==> src/rtl/alu_defs.sv <==
// Opcode constants shared between alu32 and its downstream result buffer,
// plus the packed layout of one buffered result entry.
package alu_defs;

  localparam int RESULT_ENTRY_W = 38;

  typedef enum logic [2:0] {
    ALU_ADD = 3'd2,
    ALU_SUB = 3'd3,
    ALU_AND = 3'd4,
    ALU_OR  = 3'd5,
    ALU_NOR = 3'd6,
    ALU_XOR = 3'd7
  } alu_op_e;

  typedef struct packed {
    logic [31:0] data;
    logic        overflow;
    logic        zero;
    logic        negative;
    logic [2:0]  control;
  } result_entry_t;

  // Only arithmetic opcodes carry a meaningful overflow indication.
  function automatic logic is_arith(input logic [2:0] op);
    return (op == ALU_ADD) || (op == ALU_SUB);
  endfunction

endpackage

==> src/rtl/sync_fifo.sv <==
// Generic single-clock FIFO. Full/empty come from an occupancy counter, so
// equal pointers never make full and empty ambiguous.
module sync_fifo #(
  parameter int WIDTH = 38,
  parameter int DEPTH = 4,
  parameter int PTR_W = 2
) (
  input  logic             clk,
  input  logic             reset_n,
  input  logic             i_push,
  input  logic [WIDTH-1:0] i_wdata,
  input  logic             i_pop,
  output logic [WIDTH-1:0] o_rdata,
  output logic             o_full,
  output logic             o_empty
);

  localparam logic [PTR_W:0] FULL_CNT = (PTR_W + 1)'(DEPTH);

  logic [WIDTH-1:0] r_mem [DEPTH];
  logic [PTR_W-1:0] r_wr_ptr;
  logic [PTR_W-1:0] r_rd_ptr;
  logic [PTR_W:0]   r_count;
  logic             w_push;
  logic             w_pop;

  assign o_full  = (r_count == FULL_CNT);
  assign o_empty = (r_count == '0);
  assign w_push  = i_push && !o_full;
  assign w_pop   = i_pop && !o_empty;

  // NOTE: sequential state uses non-blocking assignments so every register
  // samples pre-edge values regardless of statement order.
  always_ff @(posedge clk) begin
    if (!reset_n) begin
      r_wr_ptr <= '0;
      r_rd_ptr <= '0;
      r_count  <= '0;
    end else begin
      if (w_push) r_wr_ptr <= r_wr_ptr + PTR_W'(1);
      if (w_pop)  r_rd_ptr <= r_rd_ptr + PTR_W'(1);
      case ({w_push, w_pop})
        2'b10:   r_count <= r_count + 1'b1;
        2'b01:   r_count <= r_count - 1'b1;
        default: r_count <= r_count;
      endcase
    end
  end

  // NOTE: storage is deliberately left out of reset; the head is masked while
  // empty, so stale contents are never observable and the array maps to RAM.
  always_ff @(posedge clk) begin
    if (w_push) r_mem[r_wr_ptr] <= i_wdata;
  end

  assign o_rdata = o_empty ? '0 : r_mem[r_rd_ptr];

endmodule

==> src/rtl/alu32_result_buffer.sv <==
// Buffers alu32 results for a stalling consumer; tracks a sticky arithmetic
// overflow flag and a wrapping count of delivered results.
module alu32_result_buffer
  import alu_defs::*;
#(
  parameter int DEPTH = 4,
  parameter int PTR_W = 2
) (
  input  logic        clk,
  input  logic        reset_n,
  input  logic        in_valid,
  output logic        in_ready,
  input  logic [31:0] alu_out,
  input  logic        alu_overflow,
  input  logic        alu_zero,
  input  logic        alu_negative,
  input  logic [2:0]  alu_control,
  output logic        out_valid,
  input  logic        out_ready,
  output logic [31:0] out_data,
  output logic        out_overflow,
  output logic        out_zero,
  output logic        out_negative,
  output logic [2:0]  out_control,
  output logic        sticky_overflow,
  input  logic        clear_sticky,
  output logic [15:0] result_count
);

  result_entry_t w_entry_in;
  result_entry_t w_head;
  logic          w_full;
  logic          w_empty;
  logic          w_push_fire;
  logic          w_pop_fire;
  logic          w_set_sticky;
  logic          r_sticky;
  logic [15:0]   r_result_count;

  assign w_entry_in = '{data: alu_out, overflow: alu_overflow, zero: alu_zero,
                        negative: alu_negative, control: alu_control};

  sync_fifo #(
    .WIDTH (RESULT_ENTRY_W),
    .DEPTH (DEPTH),
    .PTR_W (PTR_W)
  ) u_fifo (
    .clk     (clk),
    .reset_n (reset_n),
    .i_push  (in_valid),
    .i_wdata (w_entry_in),
    .i_pop   (out_ready),
    .o_rdata (w_head),
    .o_full  (w_full),
    .o_empty (w_empty)
  );

  assign in_ready     = !w_full;
  assign out_valid    = !w_empty;
  assign w_push_fire  = in_valid && !w_full;
  assign w_pop_fire   = out_ready && !w_empty;
  assign w_set_sticky = w_push_fire && alu_overflow && is_arith(alu_control);

  assign out_data     = w_head.data;
  assign out_overflow = w_head.overflow;
  assign out_zero     = w_head.zero;
  assign out_negative = w_head.negative;
  assign out_control  = w_head.control;

  // A qualifying push in the same cycle as a clear keeps the flag set.
  always_ff @(posedge clk) begin
    if (!reset_n) begin
      r_sticky       <= 1'b0;
      r_result_count <= '0;
    end else begin
      if (w_set_sticky)      r_sticky <= 1'b1;
      else if (clear_sticky) r_sticky <= 1'b0;
      if (w_pop_fire) r_result_count <= r_result_count + 16'd1;
    end
  end

  assign sticky_overflow = r_sticky;
  assign result_count    = r_result_count;

endmodule

==> config.mk <==
export PLATFORM = ihp-sg13g2
export DESIGN_NAME = alu32_result_buffer
export DESIGN_NICKNAME = d
export VERILOG_FILES = /design/src/rtl/alu_defs.sv /design/src/rtl/sync_fifo.sv /design/src/rtl/alu32_result_buffer.sv
export SDC_FILE = /design/constraint.sdc
export NUM_CORES = 1
export LEC_CHECK = 0
export ABC_AREA = 0
export BUFFER_PORTS_ARGS = -buffer_cell sg13g2_buf_2
export CAP_MARGIN = 15
export CORE_ASPECT_RATIO = 0.9
export CORE_MARGIN = 18
export CORE_UTILIZATION = 58
export CTS_CLUSTER_DIAMETER = 120
export CTS_CLUSTER_SIZE = 4
export DETAILED_ROUTE_END_ITERATION = 10
export MAX_ROUTING_LAYER = Metal4
export PLACE_DENSITY = 0.89
export SKIP_CTS_REPAIR_TIMING = 1
export SYNTH_ARGS = -nofsm -noshare
export SYNTH_HDL_FRONTEND = slang
export SYNTH_HIERARCHICAL = 1
export SYNTH_SLANG_ARGS = --single-unit
==> constraint.sdc <==
create_clock -name clk -period 1.65 [get_ports clk]
set_clock_uncertainty 0.05 [all_clocks]
set_input_delay 0.0825 -clock clk [delete_from_list [all_inputs] [get_ports clk]]
set_output_delay 0.0825 -clock clk [all_outputs]
set_load 0.05 [all_outputs]
# Yosys cells after proc, flatten, opt, wreduce, memory -nomap -nowiden
# Memories as Yosys holds them, arrays and structs flattened. A register that Yosys moved wholly into a read port is not among the register bits.
# Cells that the tools add are included.
[op_classes] n_addsub=5 n_mul=0 div=0 order_cmp=0 n_eq_ne=5 n_shift=0 muxes=8 bitwise_logic=0 reduce_logical=10
[op_table] cell="two-way mux 38 bit" n=1
[op_table] cell="adder 16 x 1 -> 16 bit (second input constant)" n=1
[op_table] cell="equality test 3 x 2 -> 1 bit (second input constant)" n=2
[op_table] cell="one-hot mux 3 bit (2 select lines)" n=1
[op_table] cell="adder 2 x 1 -> 2 bit (second input constant)" n=2
[op_table] cell="logical AND 1 bit" n=4
[op_table] cell="two-way mux 1 bit" n=4
[op_table] cell="two-way mux 2 bit" n=2
[op_table] cell="nonzero test 2 bit" n=2
[op_table] cell="adder 3 x 1 -> 3 bit (second input constant)" n=1
[op_table] cell="equality test 3 bit (second input constant)" n=1
[op_table] cell="zero test 3 bit" n=1
[op_table] cell="subtractor 3 x 1 -> 3 bit (second input constant)" n=1
[op_table] cell="equality test 2 x 1 -> 1 bit (second input constant)" n=1
[op_table] cell="equality test 2 bit (second input constant)" n=1
[op_table] cell="zero test 1 bit" n=2
[op_table] cell="logical OR 1 bit" n=1
[totals] regBits=24 latch_bits=0 ram_bits=152 mem_bits_ro=0 inputBits=43 output_inout_bits=57 mem_count=1
[memory_table] memory="u_fifo.r_mem" depth=4 word_bits=38 rd=1 rd_ports_with_merged_regs=1 wr=1 line="sync_fifo.sv:20" rtl="logic [WIDTH-1:0] r_mem [DEPTH];"

# Longest topological paths before layout
# Gate-level depths: netlist (run 1).
[logic_depth] word_depth=6 mapped_depth=8 depth_no_buf=5

# Hierarchy
# Netlist (run 1), hierarchy kept.
[by_module_without_submodules] module="sync_fifo" instances=1 cells_per_inst=475 area_each_um2=13591.7 seq_area_each_um2=7887.2
[by_module_without_submodules] module="alu32_result_buffer" instances=1 cells_per_inst=92 area_each_um2=1594.9 seq_area_each_um2=832.8

# Least setup slack after synthesis (run 1)
# Ideal clock, no wire load.
[synth_timing] kind="flip-flop to flip-flop" from="reg u_fifo.r_count[2]" to="reg r_result_count[12], in the netlist result_count[12]" t_arrival_ps=1199 required_ps=1482 path_slack_ps=284 stages_incl_launch_ff=9 n_path_buf=3 synth_period_minus_slack_ps=1366 cell_sequence="dfrbpq_1 buf_4 nor3_2 buf_1 nand3b_1 buf_4 nor4_2 nand4_1 mux2_1"
[synth_between] elab_chain_cells=3
[synth_rtl] item="from (decl)" line="sync_fifo.sv:23" rtl="logic [PTR_W:0] r_count;"
[synth_rtl] item="from (signal assigned)" line="sync_fifo.sv:43" rtl="2'b10: r_count <= r_count + 1'b1;"
[synth_rtl] item="from (signal assigned)" line="sync_fifo.sv:44" rtl="2'b01: r_count <= r_count - 1'b1;"
[synth_rtl] item="from (signal assigned)" line="sync_fifo.sv:45" rtl="default: r_count <= r_count;"
[synth_rtl] item="zero test 3 bit" line="sync_fifo.sv:28" rtl="assign o_empty = (r_count == '0);"
[synth_rtl] item="net w_empty" line="alu32_result_buffer.sv:33" rtl="logic w_empty;"
[synth_rtl] item="zero test 1 bit" line="alu32_result_buffer.sv:61" rtl="assign w_pop_fire = out_ready && !w_empty;"
[synth_rtl] item="logical AND 1 bit" line="alu32_result_buffer.sv:61"
[synth_rtl] item="to (signal assigned)" line="alu32_result_buffer.sv:78" rtl="if (w_pop_fire) r_result_count <= r_result_count + 16'd1;"
[synth_rtl] item="to (decl)" line="alu32_result_buffer.sv:38" rtl="logic [15:0] r_result_count;"
# The timed path passes the listed nets, and every way through them passes these cells.
# A chain may end at the register's enable or synchronous reset.

# Worst setup path in the final report (run 1)
[layout_timing] from="reg u_fifo.r_count[0]" to="out out_data[15]"
[layout_between] elab_chain_cells=2
[layout_rtl] item="zero test 3 bit" line="sync_fifo.sv:28"
[layout_rtl] item="net w_empty" line="alu32_result_buffer.sv:33"
[layout_rtl] item="two-way mux 38 bit" line="sync_fifo.sv:56" rtl="assign o_rdata = o_empty ? '0 : r_mem[r_rd_ptr];"
[layout_rtl] item="to (decl)" line="alu32_result_buffer.sv:20" rtl="output logic [31:0] out_data,"
# The timed path passes the listed nets, and every way through them passes these cells.

==> metrics, run 1 <==
1st-iter DRT viols=251; tap cells=0; I/O pins=100; first-pass GRT wire length=41,700 µm; WL final=28,000 µm; Via Count=5,406; max-fanout violation count=1; overflow left after global routing=0; Inserted Diodes=0; synthesized flop and latch total=178; CTS max path bufs=3; post-synthesis xor/xnor area fraction=0.0124; Setup Crit Path Kind=reg2out; Metal3 WL=11,400 µm; Synth Area per Inst=26.8 µm²; failing checks=max-fanout violations; maximum number of pins on one net before global-route repair=17; Layout Cells excl Fill=966; complex-gate fraction of the synthesized area=0.00753; WL/cell=29.0 µm; CP peak stage delay=0.23 ns; DIE HEIGHT=190 µm; most frequent cell on the critical path=buf_2; Tightest Hold Check Type=in2reg; TNS Setup=0 ns; Die Area=0.0391 mm²; sequential area share after synthesis=0.574; Initial Util=0.591; Worst Tran Pin Value=0.283 ns; GRT Total Usage=0.128; CP Data Required Time=1.52 ns; Core Area=0.0257 mm²; Total Power=14.1 mW; post-synthesis mux area share=0.284; Hold WS=0.243 ns; TritonCTS clock tree=done; fin crit share=0.953; final setup vio count=0; Final Net Count=997; share of layout cells above drive strength 1=0.183; Top Layer Used=Metal4; Final GP Congestion=0.613; dpl hpwl=20,100 µm; Crit Path Max Fanout=8; # rows=40; Max Slew Vio Count=0; DRC=0; Die Span X=207 µm; Achievable Freq=636 MHz; crit path time final=1.57 ns; largest family of logic cells by synthesized area=multiplexers; leak pwr=560 nW; VDD IR max=0.00995 V; DRT Metal2 WL=16,000 µm; H-tree depth=5; Post-Synthesis Cells=567; CP arrival=1.44 ns; Final Hold Viols=0; initial antenna violation count=0; slowest cell on the critical path=dfrbpq_1; simple-gate portion of the synthesized area=0.0717; Synth cell types=31; DRT antenna net count=0; Vias per Instance=5.60; Area Overhead vs Synth=28.5%; synthesized cell area=0.0152 mm²; Critical Path Start Type=register; Port-buffer cells=99; synthesis warning total=4; vias in the first global route=5,758; Clk Latency, worst-skew pair=0.37 ns; Clock Pin Slew Worst Setup and Hold Paths=0.03 ns; max-cap violations=0; drt first pass iters=4; CP cell instances=nor3_2 -> buf_8 -> buf_2 -> buf_2 -> nor2b_1 -> buf_2; Worst Setup End Kind=output port; status=finished with violations; pwr/cell area=724 mW/mm²; total CTS buffers=49; Sink Count=178; Metal4 routed wirelength=569 µm; Max-slew headroom=0.887; CTS root buf=buf_8; placed insts=858
[cell usage after synthesis, drive strengths merged]
cell type / count / area, µm²
dfrbpq: 178 / 8720
mux2: 158 / 2870
nor2b: 42 / 381
buf: 40 / 689
mux4: 38 / 1450
nor2: 18 / 134
and2: 13 / 118
xnor2: 12 / 174
inv: 10 / 56.2
nand2: 9 / 65.3
nand4: 8 / 87.1
a21oi: 7 / 63.5
nand3: 7 / 63.5
nor3: 6 / 61.7
nand3b: 4 / 50.8
nor4: 4 / 76.2
o21ai: 4 / 36.3
nand2b: 2 / 18.1
or2: 2 / 18.1
tiehi: 2 / 14.5
a221oi: 1 / 14.5
or3: 1 / 14.5
xor2: 1 / 14.5
[placed cells by master (no fill, tap or decap), types with 12 or more instances in the layout]
cell type      count
mux4_1            38
buf_2            110
dfrbpq_1         176
and2_1            13
nor2_1            17
nor2b_1           42
mux2_1           158
tiehi            178
xnor2_1           12
buf_16            16
buf_8             38
inv_1             23
dlygate4sd3_1     43
buf_1             38
[per-stage QoR]
step / utilization / area (µm²) / setup slack, ns
CTS: 0.730 / 18800 / -0.187
global placement: 0.669 / 17200 / 0.280
global route: 0.759 / 19500 / -0.0115
floorplan: - / 16500 / 0.284
finish: 0.759 / 19500 / 0.0777
detailed placement: 0.669 / 17200 / 0.225
[path summary, 6_finish.rpt]
path | cells past startpoint | to | startpoint | slack [ns]
worst min register to register | 1 | u_fifo/r_mem[0][7] | u_fifo/r_mem[0][7] | 0.26
worst max-delay path | 6 | out_data[15] | u_fifo/r_count[0] | 0.08
worst min-delay path | 3 | u_fifo/r_mem[3][17] | alu_out[11] | 0.24
worst max register to register | 6 | result_count[12] | u_fifo/r_count[0] | 0.20
[worst max-delay path: cells and delay by family, from the launching register on]
kind,cells,cell delay (ns)
and+or+nand+nor,2,0.27
buffers and inverters,4,0.56
DFF,1,0.23
[metal layers]
layer	up-vias	GRT usage
Metal1	2825	-
Metal2	2490	0.239
Metal3	91	0.140
Metal4	0	0.00112
Metal5	-	-
[final cells by class]
type / instances / area [µm²]
clock buffer: 49 / 1500
clock inverter: 14 / 76.2
fill: 944 / 6180
inverter: 10 / 56.2
multi-input combinational: 337 / 5710
sequential: 178 / 8720
tie: 178 / 1290
timing repair buffer: 200 / 2150
[where the power goes]
group          internal [mW]  switching [mW]
sequential              7.47           0.480
combinational           1.14           0.732
clock                   2.90            1.40
[state kept, by name (all words and copies together) (netlist names), named ones only]
name             cells
u_fifo/r_mem       152
result_count        16
u_fifo/r_count       3
u_fifo/r_rd_ptr      2
u_fifo/r_wr_ptr      2
sticky_overflow      1
[logic make-up (layout without fill, tap and decap cells)]
| kind of cell | after synthesis | after routing |
|---|---|---|
| AND/OR/NAND/NOR | 116 | 116 |
| other | 2 | 178 |
| buffers and inverters | 50 | 273 |
| flip-flops | 178 | 178 |
| AO/OA/AOI/OAI | 12 | 12 |
| XOR/XNOR | 13 | 13 |
| multiplexers | 196 | 196 |
(Power assumes the default switching activity.)
==> run 2, diff against run 1 <==
--- a/config.mk
+++ b/config.mk
@@ -5,7 +5,7 @@
 export SDC_FILE = /design/constraint.sdc
 export NUM_CORES = 1
 export LEC_CHECK = 0
-export ABC_AREA = 0
+export ABC_AREA = 1
 export BUFFER_PORTS_ARGS = -buffer_cell sg13g2_buf_2
 export CAP_MARGIN = 15
 export CORE_ASPECT_RATIO = 0.9
@@ -14,6 +14,7 @@
 export CTS_CLUSTER_DIAMETER = 120
 export CTS_CLUSTER_SIZE = 4
 export DETAILED_ROUTE_END_ITERATION = 10
+export GPL_TIMING_DRIVEN = 1
 export MAX_ROUTING_LAYER = Metal4
 export PLACE_DENSITY = 0.89
 export SKIP_CTS_REPAIR_TIMING = 1
==> run 2 against run 1 <==
Compared with the run above: the flow still finishes with violations (max-fanout violations); total power rose by 4.1%; worst setup slack worse by 0.043 ns; critical path depth up 3; final area is 3.4% higher.
==> metrics, run 2 <==
most flop-heavy register=u_fifo/r_mem; Synth cell types=24; final setup vio count=0; Via Count=7,814; synthesis warning total=4; Final Hold Viols=0; Post-Synthesis Cells=988; Clk Latency, worst-skew pair=0.37 ns; Port-buffer cells=99; vias in the first global route=7,639; I/O pins=100; utilization after layout=0.776; Crit Path Max Fanout=5; CP startpoint=u_fifo/r_count[1]; most frequent cells in the layout=o21ai_1, tiehi, dfrbpq_1, nand2_1, inv_1; R2R Path Start=u_fifo/r_count[1]; count leader, synth=o21ai_1; max-fanout violation count=1; dpl hpwl=22,100 µm; WL final=31,500 µm; Final GP Congestion=0.620; DRC=0; number of flip-flops in the largest register=152; GRT Total Usage=0.141; Critical Path Start Type=register; combinational share of power=0.185; Setup Crit Path Kind=reg2reg; DIE HEIGHT=191 µm; overflow left after global routing=0; leak pwr=519 nW; most common cell after layout, fill and taps aside=o21ai_1; Die Area=0.0398 mm²; Achievable Freq=619 MHz; Area contributors post-synth=dfrbpq_1, o21ai_1, nand2_1; most frequent cell on the critical path=nor3_2; Clock Pin Slew Worst Setup and Hold Paths=0.03 ns; max-cap violations=0; CTS root buf=buf_8; worst flop-to-flop path endpoint=result_count[15]; sequential share of power=0.520; Yosys top cell by area=dfrbpq_1; Max Slew Vio Count=0; synth cell count leaders=o21ai_1, dfrbpq_1, nand2_1; sw frac=0.240; drt first pass iters=5; Layout Cells excl Fill=1,410; Initial Util=0.597; CP peak stage delay=0.25 ns; hold path cells=4; Total Power=14.7 mW; Core Area=0.0260 mm²; worst reg2reg path depth=9; Finished Cell Area=0.0202 mm²; maximum number of pins on one net before global-route repair=17; synthesized flop and latch total=178; # rows=40; post-synth top area share=0.563; hold_sp=reset_n; VDD IR max=0.0162 V; fin crit share=0.979; placed insts=1,300; first-pass GRT wire length=48,000 µm; share of layout cells above drive strength 1=0.134; DRT antenna net count=0; Worst Setup End Kind=register; crit path time final=1.62 ns; pwr/cell area=729 mW/mm²; tap cells=0; status=finished with violations; Sink Count=178; WL/cell=22.3 µm; Vias per Instance=5.54; 1st-iter DRT viols=587; Inserted Diodes=0; sequential area share after synthesis=0.563; sw power=3.53 mW; initial antenna violation count=0; synthesized cell area=0.0155 mm²; CP Data Required Time=1.85 ns; Final Net Count=1,441; CP arrival=1.81 ns; total CTS buffers=49; hold worst-path end=u_fifo/r_count[2]; Max-slew headroom=0.905; Tightest Hold Check Type=in2reg; Area after DPL=0.0177 mm²; CTS max path bufs=3; CP cell instances=nor3_2 -> nor2b_2 -> nand4_1 -> nor3_2 -> nand3_1 -> nor3_2 -> nand3_1 -> nand2b_2 -> nor2b_2; Area Overhead vs Synth=30.1%; slowest cell on the critical path=dfrbpq_1; Internal=11.2 mW; clock power share=0.295; Worst Tran Pin Value=0.239 ns; Die Span X=208 µm; Most used DFF post-synth=dfrbpq_1; failing checks=max-fanout violations; Reg2Reg Setup Slack=0.03 ns; TritonCTS clock tree=done; Synth Area per Inst=15.7 µm²; H-tree depth=5
## run 2: changes by cell type in the layout (fill, tap and decap cells not counted), moves of 44 or more
cell and delta:
o21ai_1 +188, nand2_1 +160, mux2_1 -158, inv_1 +95, nand2b_1 +75, a21oi_1 +71, buf_1 +44
## run 2: how the worst max path moves through the flow
stage	slack, ns	cells past startpoint	endpoint
5_1_grt	-0.09	9	result_count[15]
3_3_place_gp	0.18	9	result_count[15]
4_1_cts	-0.21	7	out_data[29]
3_5_place_dp	0.08	9	result_count[15]
2_1_floorplan	0.12	11	result_count[15]
6_report	0.03	9	result_count[15]
## run 2: worst max-delay path: cells and delay by family (launching register included)
kind,cells,cell delay [ns]
DFF,1,0.25
and+or+nand+nor,9,1.19
## run 2: through the flow
stage	TNS [ns]	hold slack, ns	worst slack (ns)
finish	0	0.234	0.0348
global route	-0.139	0.234	-0.0899
CTS	-3.64	-0.155	-0.209
global placement	0	0.224	0.180
floorplan	0	0.118	0.123
detailed placement	0	0.230	0.0842
## run 2: final cells by class
type | count | area, µm²
sequential | 178 | 8720
clock inverter | 14 | 76.2
multi-input combinational | 636 | 5480
fill | 1053 | 5820
clock buffer | 49 | 1500
tie | 178 | 1290
timing repair buffer | 249 | 2500
inverter | 106 | 584
## run 2: power by group through the flow
stage / clock [mW] / sequential (mW) / combinational [mW]
2_1_floorplan: 0 / 7.55 / 1.86
3_3_place_gp: 0 / 7.63 / 2.41
3_5_place_dp: 0 / 7.67 / 2.50
4_1_cts: 4.34 / 7.64 / 2.54
5_1_grt: 4.54 / 7.71 / 2.98
6_report: 4.33 / 7.64 / 2.72
## run 2: cell families after synthesis
logic type                synth area share
AOI/OAI and AO/OA                    0.159
xor gates and xnor gates           0.00187
DFF                                  0.563
and+or+nand+nor                      0.193
buffers and inverters               0.0827
other                             0.000937
## run 2: routing by layer
metal	routed length, µm	up-vias	GRT usage
Metal2	16900	3468	0.259
Metal3	12700	339	0.154
Metal1	-	4007	-
Metal4	1960	0	0.00562
Metal5	0	-	-
==> run 3, diff against run 2 <==
--- a/config.mk
+++ b/config.mk
@@ -11,6 +11,7 @@
 export CORE_ASPECT_RATIO = 0.9
 export CORE_MARGIN = 18
 export CORE_UTILIZATION = 58
+export CTS_BUF_LIST = sg13g2_buf_16
 export CTS_CLUSTER_DIAMETER = 120
 export CTS_CLUSTER_SIZE = 4
 export DETAILED_ROUTE_END_ITERATION = 10
==> run 3 against run 2 <==
Compared with the run above: final area grew 2.0%; worst setup slack gained 0.019 ns; global-route usage grew 0.80 points; largest cell class unchanged; the flow still finishes with violations (max-fanout violations); critical path type unchanged; flip-flop and latch count is the same.
==> metrics, run 3 (synthesis gave the netlist of run 2 again) <==
utilization after layout=0.791; Sink Count=178; share of layout cells above drive strength 1=0.127; fin crit share=0.968; most flop-heavy register=u_fifo/r_mem; Inserted Diodes=0; Area Overhead vs Synth=32.7%; # fillers=1,006; Final GP Congestion=0.620; Finished Cell Area=0.0206 mm²; Port-buffer cells=99; VDD IR max=0.0164 V; Worst Setup End Kind=register; GRT Total Usage=0.149; dpl hpwl=22,100 µm; Die Span X=208 µm; overflow left after global routing=0; status=finished with violations; Setup Crit Path Kind=reg2reg; Max-slew headroom=0.908; H-tree depth=5; I/O pins=100; R2R Path Start=u_fifo/r_count[1]; DRC=0; Via Count=7,897; WL/cell=23.7 µm; pwr/cell area=794 mW/mm²; hold_sp=alu_out[5]; CP Data Required Time=1.76 ns; final setup vio count=0; Critical Path Start Type=register; TritonCTS clock tree=done; leak pwr=511 nW; # rows=40; Vias per Instance=5.66; DRT antenna net count=0; first-pass GRT wire length=50,400 µm; Achievable Freq=626 MHz; maximum number of pins on one net before global-route repair=17; final worst slack=0.0535 ns; Hold WS=0.00390 ns; Clk Latency, worst-skew pair=0.29 ns; most frequent cells in the layout=o21ai_1, tiehi, dfrbpq_1, nand2_1, inv_1; Final Net Count=1,425; tap cells=0; Area after DPL=0.0177 mm²; max-cap violations=0; WL final=33,000 µm; CP startpoint=u_fifo/r_count[1]; Crit Path Max Fanout=5; drt first pass iters=4; 1st-iter DRT viols=628; max-fanout violation count=1; Max Slew Vio Count=0; Total Power=16.3 mW; worst slack, placed=0.0842 ns; DIE HEIGHT=191 µm; Clock Pin Slew Worst Setup and Hold Paths=0.02 ns; crit path time final=1.60 ns; CTS max path bufs=3; most common cell after layout, fill and taps aside=o21ai_1; Final Hold Viols=0; number of flip-flops in the largest register=152; CP arrival=1.71 ns; initial antenna violation count=0; CTS root buf=buf_16; register area=0.00872 mm²; multi-input logic area=0.00548 mm²; Initial Util=0.597; Worst Tran Pin Value=0.232 ns; vias in the first global route=7,729; Core Area=0.0260 mm²; Tightest Hold Check Type=in2reg; Die Area=0.0398 mm²; failing checks=max-fanout violations; total CTS buffers=49
## run 3: cell count changes in the layout (fill, tap and decap cells not counted)
| cell | before | now |
|---|---|---|
| buf_1 | 82 | 91 |
| buf_16 | 16 | 49 |
| buf_4 | 15 | 4 |
| buf_8 | 33 | 0 |
| dlygate4sd3_1 | 43 | 29 |
| inv_1 | 118 | 119 |
| inv_2 | 1 | 0 |
## run 3: critical path, cell delays in order (launching register included)
cell,delay [ns]
dfrbpq_1,0.25
nor3_2,0.08
nor2b_2,0.10
nand4_1,0.20
nor3_2,0.17
nand3_1,0.18
nor3_2,0.14
nand3_1,0.15
nand2b_2,0.05
nor2b_2,0.10
## run 3: metrics by stage
stage	setup TNS, ns	std cells
after floorplan	0	1164
after global placement	0	1300
after detailed placement	0	1300
after CTS	-1.37	1363
after global routing	-0.0633	1394
final	0	1394
## run 3: cell type report
class	instances	share of cell area
tie cells	178	0.0628
repair buffers	233	0.106
inverters	106	0.0283
multi-input cells	636	0.267
clock inverters	14	0.00371
flip-flops and latches	178	0.424
clock buffers	49	0.108
## run 3: path summary, 6_finish.rpt
| path | to | depth (start not counted) | slack, ns |
|---|---|---|---|
| setup / recovery | result_count[15] | 9 | 0.05 |
| hold / removal | u_fifo/r_mem[2][11] | 3 | 0.004 |
| setup reg to reg | result_count[15] | 9 | 0.05 |
| hold reg to reg | u_fifo/r_mem[0][24] | 2 | 0.23 |
## run 3: power by group
| part | switching (mW) | total, mW | internal (mW) |
|---|---|---|---|
| clock | 1.65 | 5.98 | 4.32 |
| sequential | 0.402 | 7.67 | 7.27 |
| combinational | 1.75 | 2.69 | 0.931 |
| total | 3.81 | 16.3 | 12.5 |
## run 3: per-layer routing
metal   wire [µm]  share of wire  vias up  GRT usage
Metal2      18200           0.55     3580      0.285
Metal1          -              -     3981          -
Metal3      12900           0.39      336      0.155
Metal5          0              0        -          -
Metal4       1870          0.057        0    0.00430
